`src/rtl/fifo_pkg.sv`:
```
// fifo_pkg
//   Shared constants for the write-arbitrated FIFO controller: default data and
//   address widths, and the grant encoding used by the arbiter and the
//   controller's write-data mux.
package fifo_pkg;

  localparam int FIFO_DATASIZE = 8;
  localparam int FIFO_ADDRSIZE = 4;

  typedef logic grant_t;

  localparam grant_t GRANT_WR0 = 1'b0;
  localparam grant_t GRANT_WR1 = 1'b1;

  // Round-robin choice between two requesters: a lone requester wins, a tie
  // goes to whichever port did not win last time.
  function automatic grant_t rr_pick(input logic req0, input logic req1,
                                     input grant_t last_grant);
    grant_t pick;
    pick = GRANT_WR0;
    if (req0 && req1) begin
      pick = (last_grant == GRANT_WR0) ? GRANT_WR1 : GRANT_WR0;
    end else if (req1) begin
      pick = GRANT_WR1;
    end
    return pick;
  endfunction

endpackage

```
`src/rtl/fifo_wr_arbiter_rr_arbiter2.sv`:
```
// rr_arbiter2
//   Two-input round-robin arbiter with its own last-grant register.
//   Ports:
//     clk, rst_n      - clock, async active-low reset
//     en              - grants permitted this cycle
//     req0, req1      - requests
//     gnt0, gnt1      - one-hot grant (combinational)
//     gnt_any         - a grant is issued this cycle
//     gnt_sel         - index of the granted requester (GRANT_WR0/GRANT_WR1)
module rr_arbiter2
  import fifo_pkg::*;
(
  input  logic   clk,
  input  logic   rst_n,
  input  logic   en,
  input  logic   req0,
  input  logic   req1,
  output logic   gnt0,
  output logic   gnt1,
  output logic   gnt_any,
  output grant_t gnt_sel
);

  grant_t last_grant_q;
  grant_t last_grant_d;

  always_comb begin
    gnt_sel      = rr_pick(req0, req1, last_grant_q);
    gnt_any      = en && (req0 || req1);
    gnt0         = gnt_any && (gnt_sel == GRANT_WR0);
    gnt1         = gnt_any && (gnt_sel == GRANT_WR1);
    last_grant_d = last_grant_q;
    if (gnt_any) begin
      last_grant_d = gnt_sel;
    end
  end

  // Reset to WR1 so that requester 0 wins the first tie.
  always_ff @(posedge clk or negedge rst_n) begin
    if (!rst_n) begin
      last_grant_q <= GRANT_WR1;
    end else begin
      last_grant_q <= last_grant_d;
    end
  end

endmodule

```
`src/rtl/fifo_wr_arbiter.sv`:
```
// fifo_wr_arbiter
//   Pointer/status controller for a shared fall-through fifomem with two
//   round-robin write requesters and one reader. The memory array lives in
//   the parent; this block drives its write port and read address.
//   Ports:
//     clk, rst_n                     - clock, async active-low reset
//     wr0_valid/wr0_data/wr0_ready   - write requester 0
//     wr1_valid/wr1_data/wr1_ready   - write requester 1
//     rd_valid/rd_ready/rd_data      - read side (rd_data = mem_rdata)
//     flush                          - synchronous clear of contents
//     full, empty, almost_full,count - occupancy status from registered pointers
//     overflow                       - sticky: a write was presented while full
//     mem_*                          - connections to fifomem
module fifo_wr_arbiter
  import fifo_pkg::*;
#(
  parameter int DATASIZE    = FIFO_DATASIZE,
  parameter int ADDRSIZE    = FIFO_ADDRSIZE,
  parameter int AFULL_LEVEL = 12
) (
  input  logic                clk,
  input  logic                rst_n,
  input  logic                wr0_valid,
  input  logic [DATASIZE-1:0] wr0_data,
  output logic                wr0_ready,
  input  logic                wr1_valid,
  input  logic [DATASIZE-1:0] wr1_data,
  output logic                wr1_ready,
  output logic                rd_valid,
  input  logic                rd_ready,
  output logic [DATASIZE-1:0] rd_data,
  input  logic                flush,
  output logic                full,
  output logic                empty,
  output logic                almost_full,
  output logic [ADDRSIZE:0]   count,
  output logic                overflow,
  output logic                mem_wclken,
  output logic [ADDRSIZE-1:0] mem_waddr,
  output logic [DATASIZE-1:0] mem_wdata,
  output logic                mem_wfull,
  output logic [ADDRSIZE-1:0] mem_raddr,
  input  logic [DATASIZE-1:0] mem_rdata
);

  localparam logic [ADDRSIZE:0] PTR_ONE   = {{ADDRSIZE{1'b0}}, 1'b1};
  localparam logic [ADDRSIZE:0] PTR_ZERO  = '0;
  localparam logic [ADDRSIZE:0] AFULL_CNT = AFULL_LEVEL[ADDRSIZE:0];

  logic [ADDRSIZE:0] wptr_q, wptr_d;
  logic [ADDRSIZE:0] rptr_q, rptr_d;
  logic              overflow_q, overflow_d;

  logic   wr_en;
  logic   gnt_any;
  grant_t gnt_sel;
  logic   rd_fire;

  // Status depends on registered pointers only, so a same-cycle read cannot
  // open space for a write while full.
  always_comb begin
    count       = wptr_q - rptr_q;
    empty       = (wptr_q == rptr_q);
    full        = (wptr_q[ADDRSIZE] != rptr_q[ADDRSIZE]) &&
                  (wptr_q[ADDRSIZE-1:0] == rptr_q[ADDRSIZE-1:0]);
    almost_full = (count >= AFULL_CNT);
    overflow    = overflow_q;
  end

  assign wr_en = !full && !flush;

  rr_arbiter2 u_arb (
    .clk     (clk),
    .rst_n   (rst_n),
    .en      (wr_en),
    .req0    (wr0_valid),
    .req1    (wr1_valid),
    .gnt0    (wr0_ready),
    .gnt1    (wr1_ready),
    .gnt_any (gnt_any),
    .gnt_sel (gnt_sel)
  );

  always_comb begin
    mem_wclken = gnt_any;
    mem_waddr  = wptr_q[ADDRSIZE-1:0];
    mem_wdata  = (gnt_sel == GRANT_WR1) ? wr1_data : wr0_data;
    mem_wfull  = full;
    mem_raddr  = rptr_q[ADDRSIZE-1:0];
  end

  // Fall-through memory: head word is visible combinationally.
  always_comb begin
    rd_valid = !empty && !flush;
    rd_data  = mem_rdata;
    rd_fire  = rd_valid && rd_ready;
  end

  always_comb begin
    wptr_d     = wptr_q;
    rptr_d     = rptr_q;
    overflow_d = overflow_q;
    if (flush) begin
      wptr_d     = PTR_ZERO;
      rptr_d     = PTR_ZERO;
      overflow_d = 1'b0;
    end else begin
      if (gnt_any) begin
        wptr_d = wptr_q + PTR_ONE;
      end
      if (rd_fire) begin
        rptr_d = rptr_q + PTR_ONE;
      end
      if (full && (wr0_valid || wr1_valid)) begin
        overflow_d = 1'b1;
      end
    end
  end

  always_ff @(posedge clk or negedge rst_n) begin
    if (!rst_n) begin
      wptr_q     <= PTR_ZERO;
      rptr_q     <= PTR_ZERO;
      overflow_q <= 1'b0;
    end else begin
      wptr_q     <= wptr_d;
      rptr_q     <= rptr_d;
      overflow_q <= overflow_d;
    end
  end

endmodule

```
`config.mk`:
```
export PLATFORM = asap7
export DESIGN_NAME = fifo_wr_arbiter
export DESIGN_NICKNAME = d
export VERILOG_FILES = /design/src/rtl/fifo_pkg.sv /design/src/rtl/fifo_wr_arbiter_rr_arbiter2.sv /design/src/rtl/fifo_wr_arbiter.sv
export SDC_FILE = /design/constraint.sdc
export NUM_CORES = 1
export LEC_CHECK = 0
export BUFFER_PORTS_ARGS = -buffer_cell BUFx3_ASAP7_75t_R
export CORE_MARGIN = 1
export CORE_UTILIZATION = 47
export CORNER = TC
export CTS_CLUSTER_DIAMETER = 8
export CTS_CLUSTER_SIZE = 8
export DETAILED_ROUTE_END_ITERATION = 10
export PLACE_DENSITY = 0.79
export SLEW_MARGIN = 20
export SYNTH_ARGS = -nofsm -noshare
export SYNTH_HDL_FRONTEND = slang
export SYNTH_SLANG_ARGS = --single-unit
```
`constraint.sdc`:
```
# times in ps, capacitances in fF
create_clock -name clk -period 415 [get_ports clk]
set_clock_uncertainty 5 [all_clocks]
set_input_delay 41.5 -clock clk [delete_from_list [all_inputs] [get_ports clk]]
set_output_delay 41.5 -clock clk [all_outputs]
set_load 2 [all_outputs]
```
==> impl_metrics.yaml, run 1 <==
cells_and_area:
  area_growth_pct: 28.4
  layout.nets: 209
  final_layout_size_suffix_gt1_frac: 0.582
  insertedDiodeCount: 0
  multi_input_area_um2: 9.80
  finalNonFillerCells: 219
  seqCellArea_um2: 4.55
  final.fill_count: 195
power:
  cellLeakagePower_nw: 19.8
  power.density_mw_per_mm2: 5380
  ir_worst_vdd_v: 0.00176
clocking:
  clk_latency_ps: 41
  root_buffer: "BUFx2"
  h-tree-depth: 1
  post-cts-setup-buffers: 0
  clk_pin_slew_ps: 23
  ctsHoldBuffers: 1
  cts_buffer_depth: 2
  cts_made_buffers: 3
  cts_resized: 0
  cts_sinks: 12
  cts_tree: "built"
yosys:
  synth.area.top_cells: "DFFASRHQNx1 27%, AND2x2 9.3%, XNOR2x1 8.3%"
  seq_area_frac_synth: 0.269
  syn_area_um2: 16.9
  synth.distinct_cells: 31
  synthAdderAreaFrac: 0.0354
  synth_seq_cells: 12
  synth_comb_area_leader: "simple AND/OR/NAND/NOR gates"
  synth_area_leader_cell: "DFFASRHQNx1"
  yosys_warnings: 1
  synth_simple_gate_area_frac: 0.263
  syn_avg_cell_area_um2: 0.128
  synthXorXnorAreaFrac: 0.168
  synth_top_area_frac: 0.269
  syn_inst: 132
  synth_compound_area_frac: 0.113
worst_setup_path:
  startpoint_type: "flop"
  cp-end-kind: "output pin"
  rr_endpoint: "wptr_q[3]"
  criticalPathCategory: "flop to output pin"
  cp_max_fo: 5
  rrSetupSlack_ps: 112
  ff2ff_path_depth: 5
  worstPathRequired_ps: 369
  cp_data_arrival_time_ps: 350
  r2r_start: "wptr_q[1]"
placed_design:
  gp_congestion: 0.539
  dpl.cell_count: 214
  numPortBuffers: 51
  dp_hpwl_um: 299
sta:
  tns_ps: 0
  post-route-period-util: 0.956
  max_freq_mhz: 2520
  period_needed_ps: 397
  relSlewSlack: 0.704
  worst_pin_slew_ps: 94.7
  rsz0062_at_grt: "no"
  setup_violations: 0
  hold_viol: 0
  slew_violations: 0
global_route:
  grt_pass1_wl_um: 595
  gr-total-overflow: 0
  grt_max_degree: 13
  first_global_vias: 1305
  grt.total_usage: 0.0705
die:
  ios: 68
  row_count: 21
  die_area_um2: 63.9
  fp.dieW_um: 7.99
  die_height_um: 7.99
  fp.coreArea_um2: 33.7
  start_util: 0.501
detailed_routing:
  first_iter_violations: 18
  dr.pass1.iters: 2
  wire_per_inst_um: 1.62
  drcViolationCount: 0
  via_per_inst: 5.76
  routed_wl_um: 355
  antenna_left: 0
  vias: 1262
job:
  cap_viol_max_count: 0
hold_path:
  hold_class: "input pin to async pin"
run_status:
  status: "finished, final reports clean"
==> area by class of cell <==
cell class	count	share of cell area
repair buffers	52	0.209
tie cells	12	0.0242
flip-flops and latches	12	0.210
inverters	14	0.0303
clock buffers	4	0.0182
multi-input cells	83	0.452
well taps	42	0.0565
==> power breakdown <==
group	internal [mW]	total, mW	switching (mW)
Combinational	0.0344	0.0623	0.0279
Sequential	0.0235	0.0274	0.00390
Clock	0.0154	0.0269	0.0114
==> layer usage <==
layer	global-route usage	routed length (µm)	vias to the layer above
M7	0	0	-
M6	0.00293	0	0
M5	0.0237	26	4
M4	0.0371	39	38
M3	0.149	175	104
M2	0.134	113	651
M1	-	-	465
==> sequential cells by signal, indices dropped and copies added (netlist names) <==
register / cells
u_arb.last_grant_q: 1
rptr_q: 5
wptr_q: 5
overflow: 1
==> worst max path at each step <==
stage,from,endpoint,depth (start not counted)
detailed placement,wptr_q[0],almost_full,7
global placement,rptr_q[0],almost_full,8
global route,rptr_q[1],almost_full,7
CTS,rptr_q[1],almost_full,7
finish,rptr_q[1],almost_full,7
floorplan,rptr_q[0],almost_full,7
==> layout by cell type (no fill, tap or decap), drive strengths merged, types with 2 or more instances in the layout <==
cell / Yosys / layout
AND3: 7 / 7
XNOR2: 12 / 12
BUF: 22 / 56
NAND2: 3 / 3
OR3: 3 / 3
OA21: 3 / 3
OR4: 2 / 2
OAI21: 4 / 4
NOR2: 4 / 4
XOR2: 5 / 5
INV: 14 / 14
TIEHI: 1 / 12
MAJ: 3 / 3
AND2: 22 / 22
DFFASRHQN: 12 / 12
AO21: 9 / 9
==> through the flow <==
step / util / instance area [µm²] / setup slack (ps) / hold slack (ps) / power (mW)
2_1_floorplan: - / 17.4 / 91.3 / 9.83 / 0.0710
3_3_place_gp: 0.630 / 21.2 / 74.4 / 36.9 / 0.0896
3_5_place_dp: 0.630 / 21.2 / 68.0 / 37.4 / 0.0905
4_1_cts: 0.644 / 21.7 / 16.7 / 3.16 / 0.118
5_1_grt: 0.644 / 21.7 / 5.98 / 1.15 / 0.122
6_report: 0.644 / 21.7 / 18.4 / 2.67 / 0.117
==> cells in the mapped netlist <==
cell and instances:
AND2x2 18, BUFx2 18, DFFASRHQNx1 12, INVx1 12, AO21x1 9, XNOR2x1 8
AND3x1 5, XOR2x2 5, AND2x4 4, OAI21x1 4, XNOR2x2 4, MAJx2 3
NAND2x1 3, NOR2x1 3, OA21x2 3, OR3x1 3, AND3x2 2, BUFx4f 2
BUFx6f 2, AND5x2 1, AO211x2 1, FAx1 1, INVx2 1, INVx3 1
NOR2x2 1, OA211x2 1, OR2x2 1, OR4x1 1, OR4x2 1, OR5x1 1
TIEHIx1 1
==> critical path: stages, from the launching register on <==
cell and delay [ps]:
DFFASRHQNx1 85, INVx1 34, FAx1 43, XNOR2x2 49, AND2x2 20, OA211x2 35, AO211x2 24, BUFx3 19
==> kinds of logic after synthesis <==
| kind of cell | count (synthesis) |
|---|---|
| fa+ha+maj | 4 |
| buf+inv | 36 |
| compound gates | 18 |
| simple gates | 44 |
| flops | 12 |
| other cells | 1 |
| xor+xnor | 17 |
Power figures use the tool's default switching activity.
==> run 2, diff against run 1 <==
--- a/config.mk
+++ b/config.mk
@@ -7,12 +7,12 @@
 export LEC_CHECK = 0
 export BUFFER_PORTS_ARGS = -buffer_cell BUFx3_ASAP7_75t_R
 export CORE_MARGIN = 1
-export CORE_UTILIZATION = 47
+export CORE_UTILIZATION = 51
 export CORNER = TC
 export CTS_CLUSTER_DIAMETER = 8
 export CTS_CLUSTER_SIZE = 8
 export DETAILED_ROUTE_END_ITERATION = 10
-export PLACE_DENSITY = 0.79
+export PLACE_DENSITY = 0.84
 export SLEW_MARGIN = 20
 export SYNTH_ARGS = -nofsm -noshare
 export SYNTH_HDL_FRONTEND = slang
==> constraint.sdc (replaced) <==
# times in ps, capacitances in fF
create_clock -name clk -period 482 [get_ports clk]
set_clock_uncertainty 5 [all_clocks]
set_input_delay 48.2 -clock clk [delete_from_list [all_inputs] [get_ports clk]]
set_output_delay 48.2 -clock clk [all_outputs]
set_load 2 [all_outputs]
==> run 2 against run 1 <==
Net effect: count of clock-buffer cells in the layout unchanged; worst setup slack better by 62 ps; cell count unchanged; core utilization grew 2.4 points; critical endpoint unchanged; largest power group unchanged.
==> impl_metrics.yaml, run 2 (synthesized netlist as in run 1, its figures left out) <==
die:
  die_height_um: 7.75
  fp.dieW_um: 7.75
  ios: 68
  die_area_um2: 60.1
  start_util: 0.520
  fp.coreArea_um2: 32.5
  row_count: 21
global_route:
  grt.total_usage: 0.0708
  first_global_vias: 1217
  gr-total-overflow: 0
  grt_pass1_wl_um: 543
  grt_max_degree: 13
cells_and_area:
  insertedDiodeCount: 0
  fin_area_um2: 21.7
  final_layout_size_suffix_gt1_frac: 0.582
  finalNonFillerCells: 219
  final_cell_mix: "51 x BUFx3, 18 x AND2x2, 12 x INVx1, 12 x DFFASRHQNx1, 12 x TIEHIx1"
  layout.nets: 209
  largest_registers: "rptr_q x5, wptr_q x5"
  final_common_cell: "BUFx3"
  area_growth_pct: 28.4
power:
  p_seq_frac: 0.235
  ir_worst_vdd_v: 0.00299
  p_total_mw: 0.100
  power_frac_comb: 0.534
  cellLeakagePower_nw: 19.8
  internal-power_mw: 0.0631
  pwr-share-clk: 0.231
  power.density_mw_per_mm2: 4630
  power.switching_mw: 0.0372
  switching_share: 0.370
worst_setup_path:
  r2r_start: "wptr_q[1]"
  worstPathRequired_ps: 429
  cp_max_fo: 5
  startpoint_type: "flop"
  cp-end-kind: "output pin"
  rrSetupSlack_ps: 178
  criticalPathCategory: "flop to output pin"
  crit_path_end: "almost_full"
  cp_data_arrival_time_ps: 349
  rr_endpoint: "wptr_q[3]"
  crit_start: "rptr_q[1]"
  ff2ff_path_depth: 5
sta:
  worst_pin_slew_ps: 93.2
  setup_violations: 0
  hold_viol: 0
  max_freq_mhz: 2490
  tns_ps: 0
  post-route-period-util: 0.834
  rsz0062_at_grt: "no"
  postLayoutSetupSlackWorst_ps: 80.1
  relSlewSlack: 0.709
  period_needed_ps: 402
  slew_violations: 0
clocking:
  cts_sinks: 12
  cts_made_buffers: 3
  clk_pin_slew_ps: 23
  clk_latency_ps: 41
  post-cts-setup-buffers: 0
  cts_tree: "built"
  h-tree-depth: 1
  root_buffer: "BUFx2"
  cts_buffer_depth: 2
detailed_routing:
  dr_wl_m3_um: 146
  routed_wl_um: 337
  m2_length_um: 104
  dr.pass1.iters: 3
  vias: 1247
  drcViolationCount: 0
  wl_m4_um: 48
  via_per_inst: 5.69
  wire_per_inst_um: 1.54
  first_iter_violations: 30
  antenna_left: 0
placed_design:
  gp_congestion: 0.529
  dp_hpwl_um: 291
  preCtsSetupSlack_ps: 127
  dpl_cell_area_um2: 21.2
  numPortBuffers: 51
  dpl.cell_count: 214
job:
  cap_viol_max_count: 0
hold_path:
  hold_class: "input pin to async pin"
run_status:
  status: "finished, final reports clean"
-- run 2: worst min-delay path by stage --
stage | from | to | cells after the start
finish | rst_n | rptr_q[4] | 2
global route | rst_n | rptr_q[4] | 2
CTS | rst_n | overflow | 2
detailed placement | rst_n | overflow | 1
global placement | rst_n | rptr_q[4] | 1
floorplan | rst_n | u_arb.last_grant_q | 0
-- run 2: cell type report --
type / count / area (µm²)
fillers: 174 / 10.8
multi-input cells: 83 / 9.80
flip-flops and latches: 12 / 4.55
repair buffers: 52 / 4.53
well taps: 42 / 1.22
inverters: 14 / 0.656
tie cells: 12 / 0.525
clock buffers: 4 / 0.394
-- run 2: through the flow --
| stage | utilization | hold slack [ps] |
|---|---|---|
| final | 0.668 | 9.64 |
| after global routing | 0.668 | 8.06 |
| after CTS | 0.668 | 8.90 |
| after detailed placement | 0.654 | 43.5 |
| after global placement | 0.654 | 43.5 |
| after floorplan | - | 16.5 |
-- run 2: routing by layer --
| layer | part of all wire | global-route usage |
|---|---|---|
| M4 | 0.14 | 0.0399 |
| M2 | 0.31 | 0.144 |
| M7 | 0 | 0 |
| M5 | 0.11 | 0.0363 |
| M6 | 0 | 0.00217 |
| M3 | 0.43 | 0.130 |
-- run 2: critical path: stages, from the launching register on --
cell and delay (ps):
DFFASRHQNx1 85, INVx1 32, FAx1 43, XNOR2x2 49, AND2x2 20, OA211x2 34
AO211x2 24, BUFx3 19
-- run 2: power groups by stage --
| stage | logic (mW) | clock network (mW) | registers, mW |
|---|---|---|---|
| finish | 0.0535 | 0.0232 | 0.0236 |
| floorplan | 0.0384 | 0 | 0.0227 |
| detailed placement | 0.0538 | 0 | 0.0242 |
| global placement | 0.0531 | 0 | 0.0241 |
| global route | 0.0557 | 0.0244 | 0.0237 |
| CTS | 0.0540 | 0.0235 | 0.0236 |
-- run 2: repair_timing --
| action | in CTS | in global routing |
|---|---|---|
| gates resized for setup | 0 | 0 |
| hold buffers | 1 | 0 |
| hold endpoints to repair | 11 | 0 |
